`config.mk`:
```
export PLATFORM = ihp-sg13g2
export DESIGN_NAME = feed_arbiter
export DESIGN_NICKNAME = d
export VERILOG_FILES = /design/src/rtl/feed_pkg.sv /design/src/rtl/seq_window.sv /design/src/rtl/feed_arbiter.sv
export SDC_FILE = /design/constraint.sdc
export NUM_CORES = 1
export LEC_CHECK = 0
export BUFFER_PORTS_ARGS = -buffer_cell sg13g2_buf_2
export CAP_MARGIN = 20
export CORE_AREA = 30 30 289 292
export DETAILED_ROUTE_END_ITERATION = 7
export DIE_AREA = 0 0 319 322
export PLACE_DENSITY = 0.83
export SKIP_CTS_REPAIR_TIMING = 1
export SYNTH_ARGS = -nofsm -noshare
export SYNTH_HDL_FRONTEND = slang
export SYNTH_SLANG_ARGS = --single-unit
```
`constraint.sdc`:
```
create_clock -name clk -period 4.9 [get_ports clk]
set_clock_uncertainty 0.05 [all_clocks]
set_input_delay 0.245 -clock clk [delete_from_list [all_inputs] [get_ports clk]]
set_output_delay 0.245 -clock clk [all_outputs]
set_load 0.01 [all_outputs]
```
`src/rtl/feed_pkg.sv`:
```
// Shared message types and field positions for the redundant-feed merger.
package feed_pkg;
    localparam int MSG_W   = 168;
    localparam int SEQ_LSB = 8;
    localparam int SEQ_MSB = 39;

    typedef logic [MSG_W-1:0] msg_t;
    typedef logic [31:0]      seq_t;

    typedef enum logic {
        FEED_A = 1'b0,
        FEED_B = 1'b1
    } feed_t;

    function automatic seq_t get_seq(input msg_t msg);
        return msg[SEQ_MSB:SEQ_LSB];
    endfunction
endpackage

```
`src/rtl/seq_window.sv`:
```
// Tracks next expected sequence number and a seen-bitmap past it; classifies
// each accepted message and advances the window by one step per cycle.
module seq_window
    import feed_pkg::*;
#(
    parameter int WINDOW  = 50,
    parameter int TIMEOUT = 1000
) (
    input  logic clk,
    input  logic reset,
    input  logic accept,
    input  seq_t seq,
    output logic fwd,
    output logic dup,
    output logic drop,
    output seq_t next_seq,
    output logic gap_skip
);
    localparam int IDX_W = (WINDOW > 1) ? $clog2(WINDOW) : 1;
    localparam int TMR_W = (TIMEOUT > 1) ? $clog2(TIMEOUT) : 1;
    localparam logic [TMR_W-1:0]  TMR_LAST = TMR_W'(TIMEOUT - 1);
    localparam logic [WINDOW-1:0] ONE      = WINDOW'(1);

    logic [WINDOW-1:0] seen;
    logic [WINDOW-1:0] seen_nxt;
    logic [WINDOW-1:0] seen_at;
    logic [TMR_W-1:0]  timer;
    seq_t              diff;
    logic [IDX_W-1:0]  idx;
    logic              behind;
    logic              ahead;
    logic              hit;

    // Classification uses the pre-advance next_seq; modulo diff handles wrap.
    always_comb begin
        diff     = seq - next_seq;
        idx      = diff[IDX_W-1:0];
        behind   = diff[31];
        ahead    = !behind && (diff >= seq_t'(WINDOW));
        seen_at  = seen >> idx;
        hit      = seen_at[0];
        dup      = accept && (behind || (!ahead && hit));
        drop     = accept && ahead;
        fwd      = accept && !behind && !ahead && !hit;
        seen_nxt = fwd ? (seen | (ONE << idx)) : seen;
    end

    always_ff @(posedge clk) begin
        if (reset) begin
            next_seq <= '0;
            seen     <= '0;
            timer    <= '0;
            gap_skip <= 1'b0;
        end else begin
            gap_skip <= 1'b0;
            if (seen_nxt[0]) begin
                next_seq <= next_seq + 32'd1;
                seen     <= seen_nxt >> 1;
                timer    <= '0;
            end else if (seen_nxt != '0) begin
                if (timer == TMR_LAST) begin
                    next_seq <= next_seq + 32'd1;
                    seen     <= seen_nxt >> 1;
                    timer    <= '0;
                    gap_skip <= 1'b1;
                end else begin
                    seen  <= seen_nxt;
                    timer <= timer + TMR_W'(1);
                end
            end else begin
                seen  <= seen_nxt;
                timer <= '0;
            end
        end
    end
endmodule

```
`src/rtl/feed_arbiter.sv`:
```
// Round-robin merge of feeds A and B with duplicate/out-of-window removal and
// a single-register output stage.
module feed_arbiter
    import feed_pkg::*;
#(
    parameter int WINDOW  = 50,
    parameter int TIMEOUT = 1000,
    parameter int CNT_W   = 16
) (
    input  logic             clk,
    input  logic             reset,
    input  logic             a_valid,
    input  logic [MSG_W-1:0] a_msg,
    output logic             a_ready,
    input  logic             b_valid,
    input  logic [MSG_W-1:0] b_msg,
    output logic             b_ready,
    output logic             out_valid,
    output logic [MSG_W-1:0] out_msg,
    input  logic             out_ready,
    output logic [31:0]      next_seq,
    output logic             gap_skip,
    output logic [CNT_W-1:0] dup_count,
    output logic [CNT_W-1:0] drop_count
);
    feed_t rr;
    logic  can_take;
    logic  grant_a;
    logic  grant_b;
    logic  accept;
    msg_t  sel_msg;
    seq_t  sel_seq;
    logic  fwd;
    logic  dup;
    logic  drop;

    function automatic logic [CNT_W-1:0] sat_inc(input logic [CNT_W-1:0] c);
        return (&c) ? c : c + CNT_W'(1);
    endfunction

    // No grant during reset so nothing is consumed and then thrown away.
    always_comb begin
        can_take = !out_valid || out_ready;
        grant_a  = !reset && can_take && a_valid && (!b_valid || rr == FEED_A);
        grant_b  = !reset && can_take && b_valid && (!a_valid || rr == FEED_B);
        accept   = grant_a || grant_b;
        sel_msg  = grant_b ? b_msg : a_msg;
        sel_seq  = get_seq(sel_msg);
    end

    assign a_ready = grant_a;
    assign b_ready = grant_b;

    seq_window #(
        .WINDOW  (WINDOW),
        .TIMEOUT (TIMEOUT)
    ) u_window (
        .clk      (clk),
        .reset    (reset),
        .accept   (accept),
        .seq      (sel_seq),
        .fwd      (fwd),
        .dup      (dup),
        .drop     (drop),
        .next_seq (next_seq),
        .gap_skip (gap_skip)
    );

    always_ff @(posedge clk) begin
        if (reset) begin
            rr         <= FEED_A;
            out_valid  <= 1'b0;
            out_msg    <= '0;
            dup_count  <= '0;
            drop_count <= '0;
        end else begin
            if (grant_a && b_valid) begin
                rr <= FEED_B;
            end else if (grant_b && a_valid) begin
                rr <= FEED_A;
            end
            if (fwd) begin
                out_valid <= 1'b1;
                out_msg   <= sel_msg;
            end else if (out_ready) begin
                out_valid <= 1'b0;
            end
            if (dup) begin
                dup_count <= sat_inc(dup_count);
            end
            if (drop) begin
                drop_count <= sat_inc(drop_count);
            end
        end
    end
endmodule
```
==> results of run 1 <==
==> power by group through the flow <==
stage / Sequential [uW] / Clock [uW] / Combinational (uW)
3_3_place_gp: 3290 / 0 / 526
2_1_floorplan: 3290 / 0 / 363
6_report: 3270 / 2040 / 557
5_1_grt: 3270 / 2140 / 597
4_1_cts: 3270 / 2050 / 539
3_5_place_dp: 3300 / 0 / 534
==> per-stage QoR <==
| stage | power (uW) | cell area, sq um | util | setup slack [ps] | hold WS [ps] |
|---|---|---|---|---|---|
| 6_report | 5870 | 45600 | 0.675 | 407 | 109 |
| 5_1_grt | 6000 | 45600 | 0.675 | 48.1 | 76.0 |
| 4_1_cts | 5860 | 45600 | 0.675 | 263 | 61.4 |
| 3_5_place_dp | 3830 | 43500 | 0.645 | 149 | 234 |
| 3_3_place_gp | 3820 | 43500 | 0.645 | 332 | 232 |
| 2_1_floorplan | 3660 | 39100 | - | 1410 | 219 |
==> path summary, 6_finish.rpt <==
kind	from	slack (ps)	endpoint	cells after the start
hold reg to reg	out_msg[156]$_SDFFE_PP0P_	240	out_msg[156]$_SDFFE_PP0P_	2
setup reg to reg	rr$_SDFFE_PP0P_	410	u_window.next_seq[24]$_SDFFE_PP0P_	21
setup / recovery	rr$_SDFFE_PP0P_	410	u_window.next_seq[24]$_SDFFE_PP0P_	21
hold / removal	out_ready	110	out_valid$_SDFFE_PP0P_	3
==> flip-flops by register name, summed over array words and instances, names as in the netlist <==
| register | cells |
|---|---|
| out_valid | 1 |
| u_window.timer | 10 |
| drop_count | 16 |
| rr | 1 |
| u_window.next_seq | 32 |
| u_window.seen | 50 |
| u_window.gap_skip | 1 |
| dup_count | 16 |
| out_msg | 168 |
==> critical path: stages (launching register included) <==
cell      delay (ps)
dfrbpq_1         200
nand2b_1          80
nand4_1          100
buf_4            130
inv_4             60
buf_1            170
mux2_1           260
a21o_1           170
a221oi_1         380
o21ai_1          250
a221oi_1         390
o21ai_1          180
and2_1           110
or4_1            230
nor3_1           180
nand4_1          220
a22oi_1          230
nand4_1          160
buf_1            180
buf_1            190
nor4_1           220
mux2_1           210
==> layout make-up <==
class / count / area, sq um
Clock buffer: 49 / 2030
Clock inverter: 1 / 5.44
Fill cell: 3351 / 21900
Inverter: 72 / 399
Multi-Input combinational cell: 1930 / 19900
Sequential cell: 295 / 14500
Tie cell: 295 / 2140
Timing Repair Buffer: 775 / 6690
==> cell families after synthesis <==
logic type,after synthesis,share of synthesized area
compound gates,509,0.133
xor+xnor,91,0.0357
buf+inv,331,0.0724
flops,295,0.391
mux,227,0.111
other cells,1,0.000196
simple gates,1103,0.257
==> per-layer routing <==
metal   part of all wire  vias up  wire length, um
Metal1                 -    10300                -
Metal2              0.48    10200            55000
Metal3              0.43     1046            49400
Metal4             0.077       54             8750
Metal5            0.0074        -              846
==> layout by cell type (no fill, tap or decap), types with 14 or more instances in the layout <==
master and instances:
a21o_1 30, a21oi_1 279, a221oi_1 26, a22oi_1 28, and2_1 44, and3_1 29
and4_1 14, buf_1 196, buf_16 40, buf_2 577, dfrbpq_1 295, inv_1 71
mux2_1 226, nand2_1 434, nand2b_1 75, nand3_1 45, nand4_1 41, nor2_1 173
nor2b_1 76, nor3_1 39, nor4_1 38, o21ai_1 144, or2_1 45, or3_1 14
or4_1 14, tiehi 295, xnor2_1 61, xor2_1 30
==> flow_metrics.env, run 1 <==
export IMPL_die_w_um=319
export IMPL_grt_usage=0.139
export IMPL_seq_power_share=0.557
export IMPL_grt_max_degree=9
export IMPL_power_density_nw_per_um2=129
export IMPL_grt_pass1_wl_mm=162
export IMPL_grt_pass1_vias=20500
export IMPL_drv_fanout=0
export IMPL_yosysWarnings=1
export IMPL_synth_cell_types=39
export IMPL_dp_cells=3366
export IMPL_die_h_um=322
export IMPL_startpoint_type="flip-flop"
export IMPL_synth_seq_cells=295
export IMPL_p_sw_uw=1040
export IMPL_post_drt_via_cell_ratio=6.33
export IMPL_numCtsBuffers=46
export IMPL_outcome="complete, no violations"
export IMPL_crit_type="reg2reg"
export IMPL_htreeDepth=3
export IMPL_vias=21600
export IMPL_crit_fanout=8
export IMPL_nWellTaps=0
export IMPL_cts_max_path_buffers=3
export IMPL_drt_pass1_iter_count=5
export IMPL_dpl_hpwl_mm=96.6
export IMPL_cts_sinks=295
export IMPL_postRouteAntennaNets=0
export IMPL_required_ps=5060
export IMPL_yosysMostFrequentCell="nand2_1"
export IMPL_period_needed_ps=4490
export IMPL_drt_wl_total_mm=114
export IMPL_synth_cells=2557
export IMPL_fmax_mhz=223
export IMPL_die_area_sq_um=103000
export IMPL_syn_area_per_cell_sq_um=14.5
export IMPL_fin_setup_tns_ps=0
export IMPL_row_count=69
export IMPL_clock_latency_ps=330
export IMPL_tightest_slew_ps=530
export IMPL_core_area_sq_um=67500
export IMPL_start_util=0.548
export IMPL_grt_metal4_usage=0.0146
export IMPL_n_antenna_cell=0
export IMPL_hold_path_class="in2reg"
export IMPL_internal_power_uw=4830
export IMPL_synthFlopType="dfrbpq_1"
export IMPL_io_pins=577
export IMPL_gp_congestion=0.702
export IMPL_drt_iter0_markers=1485
export IMPL_layout_nets=3756
export IMPL_pwr_share_comb=0.095
export IMPL_period_share=0.917
export IMPL_rsz0062_at_grt="false"
export IMPL_io_buffers=576
export IMPL_setup_viol=0
export IMPL_p_leak_uw=1.63
export IMPL_drv_slew=0
export IMPL_overflow=0
export IMPL_cts_tree="built"
export IMPL_vdd_ir_drop_max_v=0.00663
export IMPL_yosys_area_top_type="dfrbpq_1"
export IMPL_wl_per_cell_um=33.4
export IMPL_area_growth_pct=23.2
export IMPL_use_metal2=0.339
export IMPL_hold_viol=0
export IMPL_endpoint_kind="flip-flop"
export IMPL_antenna_found_initial=0
export IMPL_switching_share=0.177
export IMPL_drive_gt1_frac=0.189
export IMPL_drcViolationCount=0
export IMPL_grt_busiest_layer="Metal2"
export IMPL_use_metal3=0.213
export IMPL_netlist_top_cells_count="nand2_1, dfrbpq_1, a21oi_1, mux2_1, buf_1"
export IMPL_synth_area_top_cells="dfrbpq_1, mux2_1, nand2_1"
export IMPL_max_slew_margin=0.789
export IMPL_synth_top_area_frac=0.391
export IMPL_stdcell_count=3417
export IMPL_arrival_ps=4650
export IMPL_seq_area_frac_synth=0.391
export IMPL_cts_root_buffer="buf_8"
export IMPL_clk_pin_slew_worst_paths_ps=30
export IMPL_syn_area_sq_um=37000
export IMPL_clockPowerShare=0.348
export IMPL_maxCapViolCount=0
Power figures use the tool's default switching activity.
==> run 2: changes to the inputs <==
- CELL_PAD_IN_SITES_DETAIL_PLACEMENT: default -> 0
- CELL_PAD_IN_SITES_GLOBAL_PLACEMENT: default -> 1
- CORE_AREA: 30 30 289 292 -> 30 30 328 331
- DIE_AREA: 0 0 319 322 -> 0 0 358 361
- PLACE_DENSITY: 0.83 -> default
- PLACE_DENSITY_LB_ADDON: default -> 0.1
==> flow_metrics.env, run 2 (same netlist as run 1, synthesis figures left out) <==
export IMPL_outcome="complete, no violations"
export IMPL_layout_setup_ws_ps=521
export IMPL_crit_fanout=8
export IMPL_metal3WireLength_mm=64.0
export IMPL_drv_slew=0
export IMPL_drv_fanout=0
export IMPL_wl_per_cell_um=34.4
export IMPL_final_common_cell="buf_2"
export IMPL_clock_latency_ps=290
export IMPL_required_ps=4990
export IMPL_critPathCapture="out_msg[134]$_SDFFE_PP0P_"
export IMPL_post_drt_via_cell_ratio=5.93
export IMPL_hold_path_class="in2reg"
export IMPL_layout_nets=3760
export IMPL_numCtsBuffers=46
export IMPL_endpoint_kind="flip-flop"
export IMPL_cts_root_buffer="buf_16"
export IMPL_multi_input_area_sq_um=19900
export IMPL_drive_gt1_frac=0.190
export IMPL_crit_start="rr$_SDFFE_PP0P_"
export IMPL_rsz0062_at_grt="false"
export IMPL_vdd_ir_drop_max_v=0.00540
export IMPL_p_leak_uw=2.90
export IMPL_n_antenna_cell=0
export IMPL_top_regs="out_msg: 168 flops, u_window.seen: 50 flops, u_window.next_seq: 32 flops"
export IMPL_tightest_slew_ps=617
export IMPL_dp_cells=3367
export IMPL_drt_iter0_markers=1040
export IMPL_io_pins=577
export IMPL_hold_viol=0
export IMPL_grt_pass1_wl_mm=165
export IMPL_hold_slack_ps=122
export IMPL_reg2reg_from="rr$_SDFFE_PP0P_"
export IMPL_cts_sinks=295
export IMPL_row_count=79
export IMPL_cts_tree="built"
export IMPL_holdPathStages=2
export IMPL_rr_worst_depth=26
export IMPL_dpl_hpwl_mm=101
export IMPL_fmax_mhz=228
export IMPL_htreeDepth=3
export IMPL_wl_metal2_mm=50.9
export IMPL_cts_max_path_buffers=3
export IMPL_drt_wl_total_mm=118
export IMPL_period_share=0.894
export IMPL_startpoint_type="flip-flop"
export IMPL_io_buffers=576
export IMPL_stdcell_count=3421
export IMPL_die_w_um=358
export IMPL_period_needed_ps=4380
export IMPL_gp_congestion=0.694
export IMPL_postRouteAntennaNets=0
export IMPL_max_slew_margin=0.754
export IMPL_vias=20300
export IMPL_maxCapViolCount=0
export IMPL_power_density_nw_per_um2=133
export IMPL_drt_pass1_iter_count=4
export IMPL_largest_reg_flops=168
export IMPL_arrival_ps=4470
export IMPL_wl_metal4_mm=2.66
export IMPL_reg2reg_slack_ps=520
export IMPL_top_register="out_msg"
export IMPL_nWellTaps=0
export IMPL_overflow=0
export IMPL_dpl_worst_slack_ps=-12.9
export IMPL_crit_type="reg2reg"
export IMPL_fin_setup_tns_ps=0
export IMPL_setup_viol=0
export IMPL_start_util=0.416
export IMPL_core_area_sq_um=88900
export IMPL_grt_usage=0.113
export IMPL_area_growth_pct=23.8
export IMPL_register_area_sq_um=14500
export IMPL_die_area_sq_um=129000
export IMPL_grt_max_degree=9
export IMPL_layout_common_cells="buf_2, nand2_1, dfrbpq_1, tiehi, a21oi_1"
export IMPL_grt_pass1_vias=20900
export IMPL_antenna_found_initial=0
export IMPL_num_fill_cells=5312
export IMPL_drcViolationCount=0
export IMPL_die_h_um=361
export IMPL_clk_pin_slew_worst_paths_ps=30
export IMPL_r2r_end="out_msg[134]$_SDFFE_PP0P_"
-- run 2: cell types whose count changed in the layout (fill, tap and decap cells not counted), sizes merged --
| cell | delta |
|---|---|
| buf | +4 |
-- run 2: where the power goes --
group          switching (uW)  total (uW)  internal (uW)
logic                     318         565            246
clock network             782        2240           1460
registers                1.77        3270           3270
-- run 2: area by class of cell --
| cell class | count | area share |
|---|---|---|
| repair buffers | 779 | 0.147 |
| inverters | 72 | 0.00871 |
| tie cells | 295 | 0.0467 |
| clock inverters | 1 | 0.000119 |
| clock buffers | 49 | 0.0485 |
| flip-flops and latches | 295 | 0.315 |
| multi-input cells | 1930 | 0.434 |
-- run 2: routing by layer --
layer	part of all wire	vias up	GRT usage
Metal1	-	10300	-
Metal2	0.43	9515	0.230
Metal3	0.54	459	0.221
Metal4	0.023	15	0.00100
Metal5	0.0017	-	0.000132
-- run 2: per-stage QoR --
| stage | instance area, sq um | util | power [uW] |
|---|---|---|---|
| final | 45800 | 0.515 | 6070 |
| after global routing | 45800 | 0.515 | 6220 |
| after CTS | 45800 | 0.515 | 6070 |
| after detailed placement | 43500 | 0.490 | 3850 |
| after global placement | 43500 | 0.490 | 3840 |
| after floorplan | 39100 | - | 3660 |
-- run 2: how the worst min path moves through the flow --
stage          slack, ps                    startpoint                                 to
2_1_floorplan        220  u_window.timer[0]$_SDFF_PP0_       u_window.timer[0]$_SDFF_PP0_
3_3_place_gp         230  u_window.timer[0]$_SDFF_PP0_       u_window.timer[0]$_SDFF_PP0_
3_5_place_dp         240  u_window.timer[0]$_SDFF_PP0_       u_window.timer[0]$_SDFF_PP0_
4_1_cts               90                         reset  u_window.next_seq[2]$_SDFFE_PP0P_
5_1_grt              100                         reset  u_window.next_seq[2]$_SDFFE_PP0P_
6_report             120                         reset  u_window.next_seq[3]$_SDFFE_PP0P_
-- run 2: critical path: stages (launching register included) --
cell      delay (ps)
dfrbpq_1         190
nand2b_1          80
nand4_1          100
buf_4            110
inv_4             40
buf_4            140
buf_2            160
buf_2            170
mux2_1           210
xnor2_1          130
buf_1            170
or3_1            220
o21ai_1          260
nor3_1           100
a221oi_1         240
a221oi_1         160
a21oi_2          130
a21oi_1          120
o21ai_1          160
buf_2            190
buf_1            180
buf_1            170
buf_1            180
buf_1            190
buf_1            200
nand2_1           90
a21oi_1           80
==> run 3: changes to the inputs <==
- BUFFER_PORTS_ARGS: -buffer_cell sg13g2_buf_2 -> -buffer_cell sg13g2_buf_4
==> flow_metrics.env, run 3 (same netlist as run 1, synthesis figures left out) <==
export IMPL_io_pins=577
export IMPL_die_h_um=361
export IMPL_top_register="out_msg"
export IMPL_reg2reg_slack_ps=430
export IMPL_setup_viol=0
export IMPL_grt_pass1_wl_mm=169
export IMPL_p_leak_uw=2.82
export IMPL_outcome="complete, no violations"
export IMPL_hold_viol=0
export IMPL_crit_fanout=8
export IMPL_n_antenna_cell=0
export IMPL_io_buffers=576
export IMPL_start_util=0.416
export IMPL_drive_gt1_frac=0.190
export IMPL_required_ps=5010
export IMPL_tightest_slew_ps=670
export IMPL_hold_path_class="in2reg"
export IMPL_placed_area_sq_um=46700
export IMPL_power_density_nw_per_um2=125
export IMPL_layout_common_cells="buf_4, nand2_1, dfrbpq_1, tiehi, a21oi_1"
export IMPL_maxCapViolCount=0
export IMPL_startpoint_type="flip-flop"
export IMPL_dpl_hpwl_mm=103
export IMPL_period_share=0.912
export IMPL_endpoint_kind="flip-flop"
export IMPL_final_area_sq_um=49000
export IMPL_drcViolationCount=0
export IMPL_wl_per_cell_um=34.9
export IMPL_cts_root_buffer="buf_16"
export IMPL_rsz0062_at_grt="false"
export IMPL_grt_usage=0.116
export IMPL_vias=20200
export IMPL_drv_slew=0
export IMPL_power_uw=6110
export IMPL_clk_pin_slew_worst_paths_ps=20
export IMPL_crit_type="reg2reg"
export IMPL_vdd_ir_drop_max_v=0.00346
export IMPL_post_drt_via_cell_ratio=5.90
export IMPL_top_regs="out_msg: 168 flops, u_window.seen: 50 flops, u_window.next_seq: 32 flops"
export IMPL_grt_max_degree=9
export IMPL_grt_pass1_vias=21000
export IMPL_drv_fanout=0
export IMPL_max_slew_margin=0.733
export IMPL_htreeDepth=3
export IMPL_overflow=0
export IMPL_final_common_cell="buf_4"
export IMPL_numCtsBuffers=46
export IMPL_cts_max_path_buffers=3
export IMPL_layout_nets=3762
export IMPL_num_fill_cells=4953
export IMPL_die_area_sq_um=129000
export IMPL_postRouteAntennaNets=0
export IMPL_cts_sinks=295
export IMPL_area_growth_pct=32.3
export IMPL_fin_setup_tns_ps=0
export IMPL_cts_tree="built"
export IMPL_drt_iter0_markers=1032
export IMPL_arrival_ps=4580
export IMPL_die_w_um=358
export IMPL_nWellTaps=0
export IMPL_final_util=0.551
export IMPL_gp_congestion=0.691
export IMPL_period_needed_ps=4470
export IMPL_antenna_found_initial=0
export IMPL_core_area_sq_um=88900
export IMPL_drt_wl_total_mm=119
export IMPL_fmax_mhz=224
export IMPL_largest_reg_flops=168
export IMPL_row_count=79
export IMPL_clock_latency_ps=280
export IMPL_drt_pass1_iter_count=7
run 3: changes by cell type in the layout (fill, tap and decap cells not counted), sizes merged:
| cell | before | now |
|---|---|---|
| buf | 828 | 830 |
run 3: worst paths after layout:
path                                startpoint                            endpoint  cells after the start
setup / recovery               rr$_SDFFE_PP0P_  u_window.next_seq[15]$_SDFFE_PP0P_                     21
hold reg to reg   u_window.timer[0]$_SDFF_PP0_        u_window.timer[0]$_SDFF_PP0_                      1
setup reg to reg               rr$_SDFFE_PP0P_  u_window.next_seq[15]$_SDFFE_PP0P_                     21
hold / removal                       out_ready              out_valid$_SDFFE_PP0P_                      3
run 3: per-stage QoR:
stage | setup slack (ps) | cells | hold WS, ps
2_1_floorplan | 1410 | 2851 | 219
3_3_place_gp | 225 | 3371 | 230
3_5_place_dp | 130 | 3371 | 235
4_1_cts | 240 | 3421 | 136
5_1_grt | 52.1 | 3423 | 120
6_report | 432 | 3423 | 176
run 3: final cells by class:
type                    instances  area (sq um)  share of cell area
clock buffers                  49          2220              0.0454
inverters                      72           399             0.00815
repair buffers                781          9890               0.202
tie cells                     295          2140              0.0437
multi-input cells            1930         19900               0.406
clock inverters                 1          5.44            0.000111
flip-flops and latches        295         14500               0.295
run 3: critical path, cell delays in order (launching register included):
cell,delay [ps]
dfrbpq_1,190
nand2b_1,90
nand4_1,300
inv_4,110
buf_1,170
buf_1,240
mux2_1,230
xnor2_1,250
buf_1,180
inv_1,60
or4_1,260
a22oi_1,100
nand4_1,120
nor4_1,190
nand4_1,260
nor3_1,200
nand4_1,250
a22oi_1,200
buf_1,280
nand3_1,270
nor3_1,170
mux2_1,190
run 3: per-layer routing:
| layer | track usage | wire [um] |
|---|---|---|
| Metal3 | 0.228 | 65500 |
| Metal4 | 0.00216 | 2580 |
| Metal5 | 0.000370 | 242 |
| Metal2 | 0.233 | 51100 |
run 3: where the power goes:
part	total (uW)	internal [uW]	switching, uW
sequential	3270	3270	1.93
clock	2220	1450	764
combinational	623	306	317
